--- config.mk ---
export PLATFORM = asap7
export DESIGN_NAME = wb_midi_rx_fifo
export DESIGN_NICKNAME = d
export VERILOG_FILES = /design/src/rtl/midi_wb_pkg.sv /design/src/rtl/sync_fifo.sv /design/src/rtl/wb_midi_rx_fifo.sv
export SDC_FILE = /design/constraint.sdc
export NUM_CORES = 1
export LEC_CHECK = 0
export BUFFER_PORTS_ARGS = -buffer_cell BUFx2_ASAP7_75t_R
export CAP_MARGIN = 10
export CORE_MARGIN = 1
export CORE_UTILIZATION = 60
export CORNER = TC
export CTS_CLUSTER_SIZE = 14
export DETAILED_ROUTE_END_ITERATION = 8
export PLACE_DENSITY_LB_ADDON = 0.12
export SYNTH_ARGS = -nofsm -noshare
export SYNTH_HDL_FRONTEND = slang
export SYNTH_SLANG_ARGS = --single-unit
export TNS_END_PERCENT = 10
--- constraint.sdc ---
# times in ps, capacitances in fF
create_clock -name wb_clk_i -period 460 [get_ports wb_clk_i]
set_clock_uncertainty 10 [all_clocks]
set_input_delay 92 -clock wb_clk_i [delete_from_list [all_inputs] [get_ports wb_clk_i]]
set_output_delay 92 -clock wb_clk_i [all_outputs]
set_load 0.5 [all_outputs]
--- src/rtl/midi_wb_pkg.sv ---
// midi_wb_pkg: register offsets, STATUS/CTRL bit indices and idle read data for wb_midi_rx_fifo
package midi_wb_pkg;
  localparam logic [3:0] REG_DATA = 4'h0;
  localparam logic [3:0] REG_STATUS = 4'h1;
  localparam logic [3:0] REG_CTRL = 4'h2;
  localparam logic [3:0] REG_COUNT = 4'h3;
  localparam int ST_EMPTY = 0;
  localparam int ST_FULL = 1;
  localparam int ST_OVF = 2;
  localparam int ST_IRQ = 3;
  localparam int CTRL_EN = 0;
  localparam int CTRL_FLUSH = 1;
  localparam int CTRL_IRQ_EN = 2;
  localparam logic [7:0] DAT_IDLE = 8'h00;
endpackage

--- src/rtl/sync_fifo.sv ---
// sync_fifo: synchronous FIFO (clk, rst, push/pop/flush, din -> dout head, full/empty/count); flush discards same-cycle push, pop frees a slot for a same-cycle push
module sync_fifo #(
  parameter int WIDTH = 8,
  parameter int DEPTH_LOG2 = 4
) (
  input  logic                  clk,
  input  logic                  rst,
  input  logic                  push,
  input  logic                  pop,
  input  logic                  flush,
  input  logic [WIDTH-1:0]      din,
  output logic [WIDTH-1:0]      dout,
  output logic                  full,
  output logic                  empty,
  output logic [DEPTH_LOG2:0]   count
);
  logic [WIDTH-1:0] mem [2**DEPTH_LOG2];
  logic [DEPTH_LOG2-1:0] wptr, rptr;
  logic do_push, do_pop;
  assign empty = count == '0;
  assign full = count[DEPTH_LOG2];
  assign do_pop = pop & ~empty & ~flush;
  assign do_push = push & ~flush & (~full | do_pop);
  assign dout = mem[rptr];
  always_ff @(posedge clk)
    if (do_push) mem[wptr] <= din;
  always_ff @(posedge clk)
    if (rst | flush) begin
      wptr <= '0;
      rptr <= '0;
      count <= '0;
    end else begin
      wptr <= wptr + DEPTH_LOG2'(do_push);
      rptr <= rptr + DEPTH_LOG2'(do_pop);
      count <= count + (DEPTH_LOG2+1)'(do_push) - (DEPTH_LOG2+1)'(do_pop);
    end
endmodule

--- src/rtl/wb_midi_rx_fifo.sv ---
// wb_midi_rx_fifo: Wishbone slave buffering MIDI rx bytes (wb_* bus, rx_data_i/rx_valid_i in, irq_o only with WB_MIDI_RX_IRQ_EN)
module wb_midi_rx_fifo
  import midi_wb_pkg::*;
#(
  parameter int   DEPTH_LOG2 = 4,
  parameter logic RESET_EN_VAL = 1'b1
) (
  input  logic       wb_clk_i,
  input  logic       wb_rst_i,
  input  logic       wb_cyc_i,
  input  logic       wb_stb_i,
  input  logic       wb_we_i,
  input  logic [3:0] wb_addr_i,
  input  logic [7:0] wb_dat_i,
  output logic [7:0] wb_dat_o,
  output logic       wb_ack_o,
  input  logic [7:0] rx_data_i,
  input  logic       rx_valid_i
`ifdef WB_MIDI_RX_IRQ_EN
  ,
  output logic       irq_o
`endif
);
  logic req, rd, wr, pop, flush, push, full, empty, enable, overflow, irq_en, irq_pending, w1c, ovf_set;
  logic unused_bits;
  logic [7:0] head, rdata;
  logic [DEPTH_LOG2:0] count;
  assign req = wb_cyc_i & wb_stb_i & ~wb_ack_o;
  assign rd = req & ~wb_we_i;
  assign wr = req & wb_we_i;
  assign pop = rd & wb_addr_i == REG_DATA;
  assign flush = wr & wb_addr_i == REG_CTRL & wb_dat_i[CTRL_FLUSH];
  assign push = rx_valid_i & enable;
  assign ovf_set = push & full & ~pop & ~flush;
  assign w1c = wr & wb_addr_i == REG_STATUS & wb_dat_i[ST_OVF];
  assign irq_pending = irq_en & (~empty | overflow);
  assign unused_bits = ^wb_dat_i;
  sync_fifo #(.WIDTH(8), .DEPTH_LOG2(DEPTH_LOG2)) u_fifo (
    .clk(wb_clk_i),
    .rst(wb_rst_i),
    .push(push),
    .pop(pop),
    .flush(flush),
    .din(rx_data_i),
    .dout(head),
    .full(full),
    .empty(empty),
    .count(count)
  );
  always_comb
    rdata = wb_addr_i == REG_DATA   ? (empty ? DAT_IDLE : head) :
            wb_addr_i == REG_STATUS ? {4'b0, irq_pending, overflow, full, empty} :
            wb_addr_i == REG_CTRL   ? {5'b0, irq_en, 1'b0, enable} :
            wb_addr_i == REG_COUNT  ? 8'(count) : DAT_IDLE;
  always_ff @(posedge wb_clk_i)
    if (wb_rst_i) begin
      wb_ack_o <= 1'b0;
      wb_dat_o <= DAT_IDLE;
      enable <= RESET_EN_VAL;
      overflow <= 1'b0;
    end else begin
      wb_ack_o <= req;
      wb_dat_o <= rd ? rdata : DAT_IDLE;
      overflow <= ovf_set | (overflow & ~w1c);
      if (wr & wb_addr_i == REG_CTRL) enable <= wb_dat_i[CTRL_EN];
    end
`ifdef WB_MIDI_RX_IRQ_EN
  always_ff @(posedge wb_clk_i)
    if (wb_rst_i) begin
      irq_en <= 1'b0;
      irq_o <= 1'b0;
    end else begin
      irq_o <= irq_pending;
      if (wr & wb_addr_i == REG_CTRL) irq_en <= wb_dat_i[CTRL_IRQ_EN];
    end
`else
  assign irq_en = 1'b0;
`endif
endmodule

# Word-level counts from Yosys, hierarchy flattened
# Memories as Yosys holds them, arrays and structs flattened. A register that Yosys moved wholly into a read port is not among the register bits.
# Cells that the tools add are included.
[word_totals]
register_bits = 24
memories = 1
ramBits = 128
in_bits = 26
word_cells = 55
[classes]
add_sub_neg = 4
n_reduce_logical = 3
n_eq_ne = 3
bitwise_logic = 29
mux = 8
[mem_list]
columns = ["name", "words", "width", "rd", "rd_clocked_by_memory_dff", "wr", "line", "rtl"]
rows = [
  ["u_fifo.mem", 16, 8, 1, 1, 1, "sync_fifo.sv:17", "logic [WIDTH-1:0] mem [2**DEPTH_LOG2];"],
]
[ops]
columns = ["operator", "n"]
rows = [
  ["$and 1x1->1", 18],
  ["$mux 8", 2],
  ["$mux 5", 3],
  ["$add 4x1->4", 2],
  ["$eq 4x2->1 const B", 2],
  ["$not 1->1", 8],
  ["$add 5x1->5", 1],
  ["$logic_not 5->1", 1],
  ["$sub 5x1->5", 1],
  ["$eq 4x1->1 const B", 1],
  ["$logic_not 4->1", 1],
  ["$mux 4", 1],
  ["$or 1x1->1", 3],
  ["$mux 1", 2],
  ["$reduce_or 2->1", 1],
]

# Longest topological paths before layout
# Gate-level depths: netlist of run 1.
[logic_depth]
word_depth = 11
depth_mapped = 11

# Cells and area by module
# From an unflattened synthesis of run 1, not the netlist that was laid out.
[unflattened]
cells_unflattened = 858
hier_area_um2 = 108.402
[by_module_without_submodules]
columns = ["module", "instances", "cells_each", "seq_area_each_um2", "area_per_inst_um2"]
rows = [
  ["sync_fifo", 1, 789, 41.116, 99.858],
  ["wb_midi_rx_fifo", 1, 69, 3.208, 8.544],
]

# Least setup slack after synthesis of run 1
# No wires, ideal clock.
[synth_path]
path_type = "input -> register"
start = "input wb_addr_i[3]"
end = "register u_fifo.count[4]"
n_path_buf = 1
setup_ps = 17.2
t_arrival_ps = 396.2
required_ps = 432.8
stages = 10
setup_slack_ps = 36.6
cell_sequence = "OR4x1 > OR4x2 > AO221x2 > BUFx6f > NOR2x1 > FAx1 > OR3x1 > AO21x1 > OAI21x1 > AND2x2"
[synth_via]
elab_chain_len = 9
word_cells_on_any_way = 14
classes_between = "2 x add/sub; 1 x eq/ne; 10 x bitwise; 1 x reduce/logical"
[synth_lines]
columns = ["element", "line", "rtl"]
rows = [
  ["from (decl)", "wb_midi_rx_fifo.sv:13", "input logic [3:0] wb_addr_i,"],
  ["$eq 4x2->1", "wb_midi_rx_fifo.sv:32", "assign flush = wr & wb_addr_i == REG_CTRL & wb_dat_i[CTRL_FLUSH];"],
  ["$and 1x1->1 (2 in a row)", "wb_midi_rx_fifo.sv:32", ""],
  ["$not 1->1", "sync_fifo.sv:22, sync_fifo.sv:23", ""],
  ["$and 1x1->1", "sync_fifo.sv:22", "assign do_pop = pop & ~empty & ~flush;"],
  ["$or 1x1->1", "sync_fifo.sv:23", "assign do_push = push & ~flush & (~full | do_pop);"],
  ["$and 1x1->1", "sync_fifo.sv:23", ""],
  ["$add 5x1->5", "sync_fifo.sv:35", "count <= count + (DEPTH_LOG2+1)'(do_push) - (DEPTH_LOG2+1)'(do_pop);"],
  ["$sub 5x1->5", "sync_fifo.sv:35", ""],
  ["to (signal assigned)", "sync_fifo.sv:35", ""],
  ["to (decl)", "sync_fifo.sv:15", "output logic [DEPTH_LOG2:0] count"],
]
# Several ways; a longest one is shown, not always the timed one.
# A chain may end at the register's enable or synchronous reset.

# Worst setup path after layout of run 1
[layout_path]
start = "register u_fifo.count[2]"
end = "register u_fifo.count[4]"
[layout_via]
elab_chain_len = 8
[layout_lines]
columns = ["element", "line", "rtl"]
rows = [
  ["$logic_not 5->1", "sync_fifo.sv:20", "assign empty = count == '0;"],
  ["$not 1->1", "sync_fifo.sv:22", ""],
  ["$and 1x1->1 (2 in a row)", "sync_fifo.sv:22", ""],
  ["$or 1x1->1", "sync_fifo.sv:23", ""],
  ["$and 1x1->1", "sync_fifo.sv:23", ""],
  ["$add 5x1->5", "sync_fifo.sv:35", ""],
  ["$sub 5x1->5 (*)", "sync_fifo.sv:35", ""],
]
# Every way passes the cells marked *; elsewhere a longest branch is shown, timed or not.

==> results of run 1 <==
## layout make-up
class	instances	area share, %
Multi-Input combinational cell	541	45.6
Sequential cell	152	38.2
Clock buffer	30	6.25
Timing Repair Buffer	56	4.10
Inverter	88	3.31
Tap cell	98	2.46
Clock inverter	2	0.125
## worst max-delay path by stage
| stage | start | end | depth (start not counted) |
|---|---|---|---|
| detailed placement | wb_addr_i[3] | u_fifo.count[4] | 10 |
| finish | u_fifo.count[2] | u_fifo.count[4] | 9 |
| global route | u_fifo.count[2] | u_fifo.mem[3][5] | 7 |
| floorplan | wb_addr_i[3] | u_fifo.count[4] | 10 |
| global placement | wb_addr_i[3] | u_fifo.count[4] | 10 |
| CTS | u_fifo.count[2] | u_fifo.count[4] | 9 |
## flip-flops by register name (all words and copies together), names as in the netlist
signal        flops
u_fifo.wptr       4
u_fifo.mem      128
wb_dat_o          8
enable            1
overflow          1
u_fifo.count      5
u_fifo.rptr       4
wb_ack_o          1
## metrics by stage
| stage | power, uW | instance area (sq um) | instances |
|---|---|---|---|
| 5_1_grt | 1170 | 116 | 967 |
| 2_1_floorplan | 654 | 108 | 855 |
| 3_3_place_gp | 666 | 109 | 935 |
| 3_5_place_dp | 669 | 109 | 935 |
| 4_1_cts | 1150 | 116 | 967 |
| 6_report | 1150 | 116 | 967 |
## layer usage
layer  part of all wire [%]  global-route usage, %  vias to the layer above
M5                      1.9                   2.73                        0
M3                       49                   19.1                      260
M6                        0                      0                        0
M7                        0                      0                        -
M4                      6.9                   2.31                       40
M2                       42                   22.9                     3870
M1                        -                      -                     2817
## layout by cell type, fill, tap and decap left out, types with 4 or more instances in the layout
cell and n:
BUFx10 18, NOR2x1 5, BUFx24 7, OR5x1 4
AO21x1 13, XNOR2x2 7, OR4x1 12, BUFx3 22
OAI21x1 5, INVx1 88, OR3x1 35, DFFHQNx1 151
NAND2x1 200, AND2x2 11, BUFx2 30, OA211x2 62
OA21x2 138, OR2x2 7, AND3x1 24, BUFx6f 5
## worst max-delay path: cells and delay by family, from the launching register on
kind	cells	cell delay [ps]
AOI/OAI and AO/OA	3	94
DFF	1	76
adders and majority gates	1	29
and+or+nand+nor	5	175
## logic make-up after synthesis
family                     share of synthesized area, %
xor gates and xnor gates                           1.33
and+or+nand+nor                                    25.4
adders and majority gates                         0.189
buffers and inverters                              10.1
AOI/OAI and AO/OA                                  22.1
DFF                                                40.9
## power by group
group	total (uW)	internal [uW]	switching, uW
Sequential	497	462	34.9
Clock	492	337	155
Combinational	161	100	60.4
Total	1150	900	251
==> metrics.cfg, run 1 <==
[timing]
finalMaxSlewViolations = 0
hold_slack_ps = 18.2
worstMarginPinSlew_ps = 202
rsz0062_at_grt = no
finalCriticalPeriod_ps = 398
tns_ps = 0
hold_viol = 0
finalCritPeriodShare_pct = 86.5
setup_ws_ps = 62.0
max_freq_mhz = 2510
finalSetupViolCount = 0
maxSlewHeadroom_pct = 37.0

[finish]
utilization_pct = 65.6
diodes = 0
multiInputGateArea_sq_um = 53.0
drive_gt1_share_pct = 36.6
seqCellArea_sq_um = 44.4
final.fill_count = 926
final_net_count = 883
syn2layout_area_growth_pct = 7.37

[worst_setup_path]
cp.arrival_ps = 462
cpMaxStageDelayCell = DFFHQNx1
cp-end-kind = flop
critPathKind = reg2reg
path_cells = AND5x1, OR4x2, AO221x2, NOR2x1, FAx1, OR3x1, AO21x1, OAI21x1, AND2x2
startpoint_type = flop
rr_endpoint = u_fifo.count[4]
rrSetupSlack_ps = 62
critPathMaxStageDelay_ps = 76
r2r-start = u_fifo.count[2]
crit_path_max_fanout = 18
rr_worst_depth = 9
critPathRequiredTime_ps = 524

[die]
num_rows = 49
dieArea_sq_um = 238
initial_utilization_pct = 61.1
io_pins = 35
coreArea_sq_um = 177
die_h_microns = 15.4
die-width_microns = 15.4

[logic_synthesis]
avgSynthCellArea_sq_um = 0.127
synth_top_area_cell = DFFHQNx1
synth_cell_types = 29
async_reset_ff_share_pct = 0
yosysMostFrequentCell = NAND2x1
synth_warnings = 1
syn_nets = 882
synth_area_leaders = DFFHQNx1 (41%), NAND2x1 (16%), OA21x2 (13%)
synth_area_sq_um = 108
netlist_top_cells_count = NAND2x1 (200), DFFHQNx1 (152), OA21x2 (138), INVx1 (88), OA211x2 (62)
synthFlopType = DFFHQNx1
synth_top_area_share_pct = 40.9
synth-seq-cells = 152
yosysSeqAreaShare_pct = 40.9
synth_cells = 855

[clock_network]
clkLatencyLatePin_ps = 85
postCtsSetupBuffers = 0
max-clock-path-buffers = 2
htree_levels = 4
cts_tree = done
cts_root_buf = BUFx4
clock-sinks = 152
cts_resized = 0
cts_buffers = 17
holdBufCountCts = 0
clk_pin_slew_worst_paths_ps = 16

[min_path]
hold_end = overflow
hold_depth = 2
hold_path.class = in2reg
min_from = wb_rst_i

[detailed_routing]
drt_wl_total_microns = 1870
wl_m3_microns = 915
ant_nets = 0
avgRoutedWirePerCell_microns = 1.93
viasPerCell = 7.23
first_pass_iters = 4
drcViolationCount = 0
m4_length_microns = 130
wl_m2_microns = 788
drt_iter0_markers = 128
vias = 6987

[global_route]
grtUsageTotal_pct = 9.66
grt_pass1_wl_microns = 3030
grt_start_max_net_pins = 43
first_global_vias = 6510
grt_overflow = 0

[place]
io_buffer_count = 29
place_hpwl_microns = 1220
gp_congestion = 0.566
dp_slack_ps = 21.2

[pwr]
power.density_nw_per_um2 = 9900
ir_drop_uv = 3260
p_leak_uw = 0.119

[status]
status = finished, final reports clean

[flow_run]
cap_violations = 0

Power figures use the tool's default switching activity.
==> run 2: changes to the inputs <==
--- a/config.mk
+++ b/config.mk
@@ -7,5 +7,4 @@
 export LEC_CHECK = 0
 export BUFFER_PORTS_ARGS = -buffer_cell BUFx2_ASAP7_75t_R
-export CAP_MARGIN = 10
 export CORE_MARGIN = 1
 export CORE_UTILIZATION = 60
==> constraint.sdc (replaced) <==
# times in ps, capacitances in fF
create_clock -name wb_clk_i -period 460 [get_ports wb_clk_i]
set_clock_uncertainty 10 [all_clocks]
set_input_delay 138 -clock wb_clk_i [delete_from_list [all_inputs] [get_ports wb_clk_i]]
set_output_delay 138 -clock wb_clk_i [all_outputs]
set_load 0.5 [all_outputs]
==> metrics.cfg, run 2 (same netlist as run 1, synthesis figures left out) <==
[finish]
layout_common_cells = NAND2x1 (200), DFFHQNx1 (151), OA21x2 (138)  ; unchanged
syn2layout_area_growth_pct = 7.33  ; was 7.37%
largest_reg_flops = 128  ; unchanged
diodes = 0  ; unchanged
drive_gt1_share_pct = 37.4  ; was 36.6%
final_net_count = 894  ; was 883
reg_top3 = u_fifo.mem: 128 flops, wb_dat_o: 8 flops, u_fifo.count: 5 flops  ; unchanged
final_common_cell = NAND2x1  ; unchanged
regMostFlops = u_fifo.mem  ; unchanged

[detailed_routing]
viasPerCell = 7.28  ; was 7.23
ant_nets = 0  ; unchanged
drt_wl_total_microns = 1880  ; was 1870 microns
wl_m3_microns = 893  ; was 915 microns
wl_m2_microns = 798  ; was 788 microns
m4_length_microns = 148  ; was 130 microns
dr.max_layer_used = M5  ; unchanged
drt_iter0_markers = 142  ; was 128
vias = 7112  ; was 6987
avgRoutedWirePerCell_microns = 1.92  ; was 1.93 microns
first_pass_iters = 4  ; unchanged
drcViolationCount = 0  ; unchanged

[worst_setup_path]
path_cells = AND5x1, OR4x2, AO221x2, BUFx6f, OR5x1, BUFx6f, BUFx3, OA21x2  ; was AND5x1, OR4x2, AO221x2, NOR2x1, FAx1, OR3x1, AO21x1, OAI21x1, AND2x2
worst-path-buf-inv = 3  ; was 0
rrSetupSlack_ps = 65  ; was 62 ps
critPathRequiredTime_ps = 527  ; was 524 ps
critPathMaxStageDelay_ps = 75  ; was 76 ps
crit_path_frequent_cell = BUFx6f
cpMaxStageDelayCell = DFFHQNx1  ; unchanged
cp-end-kind = flop  ; unchanged
critical-path-top-delay-family = simple AND/OR/NAND/NOR gates  ; unchanged
critPathKind = reg2reg  ; unchanged
startpoint_type = flop  ; unchanged
crit_path_max_fanout = 17  ; was 18
cp.arrival_ps = 462  ; about the same

[timing]
finalCriticalPeriod_ps = 395  ; was 398 ps
worstMarginPinSlew_ps = 202  ; about the same
setup_ws_ps = 64.9  ; was 62.0 ps
finalCritPeriodShare_pct = 85.9  ; was 86.5%
finalMaxSlewViolations = 0  ; unchanged
finalSetupViolCount = 0  ; unchanged
max_freq_mhz = 2530  ; was 2510 MHz
maxSlewHeadroom_pct = 36.8  ; was 37.0%
hold_viol = 0  ; unchanged
tns_ps = 0  ; unchanged
rsz0062_at_grt = no  ; unchanged

[clock_network]
max-clock-path-buffers = 2  ; unchanged
cts_resized = 0  ; unchanged
htree_levels = 4  ; unchanged
clock-sinks = 152  ; unchanged
cts_buffers = 17  ; unchanged
postCtsSetupBuffers = 0  ; unchanged
clkLatencyLatePin_ps = 84  ; was 85 ps
holdBufCountCts = 0  ; unchanged
clk_pin_slew_worst_paths_ps = 16  ; about the same
cts_tree = done  ; unchanged
cts_root_buf = BUFx4  ; unchanged

[pwr]
power_frac_seq_pct = 47.7  ; was 43.2%
internal-power_uw = 794  ; was 900 uW
ir_drop_uv = 2900  ; was 3260 uV
switching_share_pct = 23.8  ; was 21.8%
pwr-share-comb_pct = 15.7  ; was 14.0%
switchingPower_uw = 248  ; was 251 uW
p_leak_uw = 0.120  ; was 0.119 uW
power.density_nw_per_um2 = 8970  ; was 9900 nW/um^2
pwr-share-clk_pct = 36.6  ; was 42.8%

[die]
coreArea_sq_um = 177  ; unchanged
die-width_microns = 15.4  ; unchanged
initial_utilization_pct = 61.1  ; unchanged
dieArea_sq_um = 238  ; unchanged
die_h_microns = 15.4  ; unchanged
io_pins = 35  ; unchanged
num_rows = 49  ; unchanged

[min_path]
hold_path.class = reg2reg  ; was in2reg

[place]
place_hpwl_microns = 1230  ; was 1220 microns
dp_slack_ps = -10.2  ; was 21.2 ps
io_buffer_count = 29  ; unchanged
gp_congestion = 0.572  ; was 0.566

[global_route]
first_global_vias = 6485  ; was 6510
grt_overflow = 0  ; unchanged
grtUsageTotal_pct = 9.79  ; was 9.66%
grt_start_max_net_pins = 49  ; was 43
grt_pass1_wl_microns = 3090  ; was 3030 microns

[flow_run]
cap_violations = 0  ; unchanged

[status]
status = finished, final reports clean  ; unchanged

==> run 2: per-layer routing <==
metal,global-route usage (%),up-vias
M4,2.18,35
M1,-,2838
M6,0,0
M5,2.58,0
M7,0,-
M3,18.9,328
M2,24.0,3911
==> run 2: area by class of cell <==
class | count | area (sq um)
clock inverters | 8 | 0.642
repair buffers | 67 | 6.55
fillers | 930 | 61.0
multi-input cells | 541 | 53.0
inverters | 88 | 3.85
clock buffers | 23 | 4.88
flip-flops and latches | 152 | 44.4
well taps | 98 | 2.86
==> run 2: path summary, 6_finish.rpt <==
kind | start | cells after the start | to
worst max-delay path | u_fifo.count[2] | 8 | u_fifo.mem[3][6]
worst min-delay path | u_fifo.mem[6][3] | 2 | u_fifo.mem[6][3]
worst max register to register | u_fifo.count[2] | 8 | u_fifo.mem[3][6]
worst min register to register | u_fifo.mem[6][3] | 2 | u_fifo.mem[6][3]
==> run 2: power groups by stage <==
stage / Clock, uW / Sequential, uW / Combinational [uW]
CTS: 385 / 497 / 163
floorplan: 0 / 504 / 150
global route: 398 / 499 / 171
finish: 382 / 497 / 163
detailed placement: 0 / 509 / 162
global placement: 0 / 509 / 160
==> run 2: metrics by stage <==
| step | std cells | utilization, % | total power (uW) | area [sq um] | hold slack (ps) |
|---|---|---|---|---|---|
| 2_1_floorplan | 855 | - | 655 | 108 | 53.7 |
| 3_3_place_gp | 946 | 62.5 | 668 | 111 | 55.0 |
| 3_5_place_dp | 946 | 62.5 | 671 | 111 | 54.8 |
| 4_1_cts | 977 | 65.6 | 1040 | 116 | 55.4 |
| 5_1_grt | 977 | 65.6 | 1070 | 116 | 56.6 |
| 6_report | 977 | 65.6 | 1040 | 116 | 55.6 |
==> run 2: worst register-to-register path, stage by stage, from the launching register on <==
cell and delay, ps:
DFFHQNx1 75, AND5x1 45, OR4x2 49, AO221x2 45
BUFx6f 28, OR5x1 56, BUFx6f 27, BUFx3 30
OA21x2 23
==> run 3: changes to the inputs <==
Settings changed: ABC_AREA from default to 1.
==> metrics.cfg, run 3 <==
[finish]
final_common_cell = AO21x1  ; was NAND2x1
diodes = 0  ; unchanged
syn2layout_area_growth_pct = 4.51  ; was 7.33%
largest_reg_flops = 128  ; unchanged
utilization_pct = 64.1  ; was 65.6%
regMostFlops = u_fifo.mem  ; unchanged
reg_top3 = u_fifo.mem: 128 flops, wb_dat_o: 8 flops, u_fifo.count: 5 flops  ; unchanged
drive_gt1_share_pct = 14.0  ; was 37.4%
final_net_count = 1041  ; was 894
layout_common_cells = AO21x1 (198), NAND2x1 (188), DFFHQNx1 (151)  ; was NAND2x1 (200), DFFHQNx1 (151), OA21x2 (138)

[logic_synthesis]
synth_cells = 1015  ; was 855
synth_area_leaders = DFFHQNx1 (35%), AO21x1 (14%), NAND2x1 (13%)  ; was DFFHQNx1 (41%), NAND2x1 (16%), OA21x2 (13%)
async_reset_ff_share_pct = 0  ; unchanged
synth_top_area_cell = DFFHQNx1  ; unchanged
netlist_top_cells_count = AO21x1 (198), NAND2x1 (188), DFFHQNx1 (152), INVx1 (102), OAI21x1 (82)  ; was NAND2x1 (200), DFFHQNx1 (152), OA21x2 (138), INVx1 (88), OA211x2 (62)
synth-seq-cells = 152  ; unchanged
synth_top_area_share_pct = 34.6  ; was 40.9%
synth_area_sq_um = 128  ; was 108 sq um
syn_nets = 1042  ; was 882
avgSynthCellArea_sq_um = 0.126  ; was 0.127 sq um
synth_cell_types = 36  ; was 29
synthFlopType = DFFHQNx1  ; unchanged
yosysSeqAreaShare_pct = 34.6  ; was 40.9%
yosysMostFrequentCell = AO21x1  ; was NAND2x1
synth_warnings = 1  ; unchanged

[pwr]
ir_drop_uv = 3070  ; was 2900 uV
p_leak_uw = 0.123  ; was 0.120 uW
power.density_nw_per_um2 = 7460  ; was 8970 nW/um^2

[place]
gp_congestion = 0.546  ; was 0.572
place_hpwl_microns = 1580  ; was 1230 microns
io_buffer_count = 29  ; unchanged

[flow_run]
cap_violations = 0  ; unchanged

[worst_setup_path]
critPathRequiredTime_ps = 525  ; was 527 ps
path_cells = AND2x4, INVx3, OAI21x1, OAI21x1, NAND2x2, OR2x4, INVx1, FAx1, INVx1, OR3x1, OA211x2  ; was AND5x1, OR4x2, AO221x2, BUFx6f, OR5x1, BUFx6f, BUFx3, OA21x2
worst-path-buf-inv = 3  ; unchanged
critPathKind = reg2reg  ; unchanged
cpMaxStageDelayCell = DFFHQNx1  ; unchanged
rrSetupSlack_ps = 88  ; was 65 ps
r2r-start = u_fifo.count[2]  ; unchanged
rr_endpoint = u_fifo.count[4]  ; was u_fifo.mem[3][6]
crit_path_max_fanout = 6  ; was 17
cp-end-kind = flop  ; unchanged
cp.arrival_ps = 438  ; was 462 ps
startpoint_type = flop  ; unchanged
rr_worst_depth = 11  ; was 8
critPathMaxStageDelay_ps = 79  ; was 75 ps
critical-path-top-delay-family = simple AND/OR/NAND/NOR gates  ; unchanged

[timing]
finalSetupViolCount = 0  ; unchanged
finalCriticalPeriod_ps = 372  ; was 395 ps
hold_viol = 0  ; unchanged
finalMaxSlewViolations = 0  ; unchanged
maxSlewHeadroom_pct = 26.5  ; was 36.8%
tns_ps = 0  ; unchanged
max_freq_mhz = 2690  ; was 2530 MHz
finalCritPeriodShare_pct = 80.9  ; was 85.9%
rsz0062_at_grt = no  ; unchanged
worstMarginPinSlew_ps = 235  ; was 202 ps

[clock_network]
max-clock-path-buffers = 2  ; unchanged
clock-sinks = 152  ; unchanged
clkLatencyLatePin_ps = 90  ; was 84 ps
cts_root_buf = BUFx4  ; unchanged
clk_pin_slew_worst_paths_ps = 16  ; about the same
htree_levels = 4  ; unchanged
holdBufCountCts = 0  ; unchanged
cts_tree = done  ; unchanged
cts_resized = 0  ; unchanged
postCtsSetupBuffers = 0  ; unchanged
cts_buffers = 17  ; unchanged

[die]
die-width_microns = 16.6  ; was 15.4 microns
initial_utilization_pct = 61.4  ; was 61.1%
io_pins = 35  ; unchanged
num_rows = 53  ; was 49
die_h_microns = 16.6  ; was 15.4 microns
coreArea_sq_um = 209  ; was 177 sq um
dieArea_sq_um = 276  ; was 238 sq um

[detailed_routing]
vias = 8380  ; was 7112
drcViolationCount = 0  ; unchanged
drt_wl_total_microns = 2450  ; was 1880 microns
ant_nets = 0  ; unchanged
first_pass_iters = 4  ; unchanged
drt_iter0_markers = 173  ; was 142
avgRoutedWirePerCell_microns = 2.16  ; was 1.92 microns
viasPerCell = 7.40  ; was 7.28

[global_route]
grt_start_max_net_pins = 68  ; was 49
first_global_vias = 7568  ; was 6485
grtUsageTotal_pct = 11.0  ; was 9.79%
grt_overflow = 0  ; unchanged
grt_pass1_wl_microns = 3870  ; was 3090 microns

[min_path]
hold_path.class = reg2reg  ; unchanged
hold_end = u_fifo.mem[11][0]  ; was u_fifo.mem[6][3]
min_from = u_fifo.mem[11][0]  ; was u_fifo.mem[6][3]
hold_depth = 3  ; was 2

[status]
status = finished, final reports clean  ; unchanged

## run 3: logic make-up after synthesis
logic type      synth area share (%)
simple gates                    30.0
compound gates                  25.5
xor+xnor                       0.376
fa+ha+maj                      0.159
buf+inv                         9.35
flops                           34.6
## run 3: final cells by class
| cell class | count | area (sq um) |
|---|---|---|
| clock buffers | 22 | 4.17 |
| clock inverters | 9 | 0.773 |
| fillers | 1163 | 74.9 |
| inverters | 105 | 4.67 |
| multi-input cells | 681 | 71.7 |
| flip-flops and latches | 152 | 44.3 |
| well taps | 106 | 3.09 |
| repair buffers | 57 | 5.03 |
## run 3: worst reg2reg max path, stage by stage, from the launching register on
cell and delay [ps]:
DFFHQNx1 79, AND2x4 33, INVx3 9, OAI21x1 21, OAI21x1 21, NAND2x2 30, OR2x4 35, INVx1 11
FAx1 31, INVx1 20, OR3x1 30, OA211x2 37
## run 3: how the worst max path moves through the flow
stage / startpoint / endpoint / slack [ps] / cells after the start
after global routing: u_fifo.count[2] / u_fifo.count[4] / 76 / 11
after CTS: u_fifo.count[2] / u_fifo.count[4] / 88 / 11
after floorplan: wb_addr_i[2] / u_fifo.count[4] / 18 / 11
after detailed placement: wb_stb_i / u_fifo.count[4] / 11 / 13
final: u_fifo.count[2] / u_fifo.count[4] / 88 / 11
after global placement: wb_stb_i / u_fifo.count[4] / 13 / 13
## run 3: stage by stage
stage                     hold slack, ps  instance area (sq um)  cells  total power [uW]  setup slack (ps)
after global placement              52.2                    129   1101               655              13.0
after detailed placement            52.8                    129   1101               656              11.1
after global routing                52.3                    134   1132              1020              75.7
after CTS                           52.7                    134   1132              1000              87.7
after floorplan                     51.4                    128   1015               639              17.9
final                               53.0                    134   1132               998              87.6
## run 3: power breakdown
part	internal (uW)	switching (uW)	leakage, uW
Sequential	455	23.1	0.0334
Clock	195	160	0.00705
Combinational	73.7	91.7	0.0826
Total	723	275	0.123
## run 3: metal layers
metal  vias to the layer above  global-route usage [%]  wire [microns]
M7                           -                       0               0
M6                           0                       0               0
M5                           0                    2.01              32
M4                          31                    2.48             212
M3                         403                    21.6            1200
M2                        4642                    27.1            1000
M1                        3304                       -               -
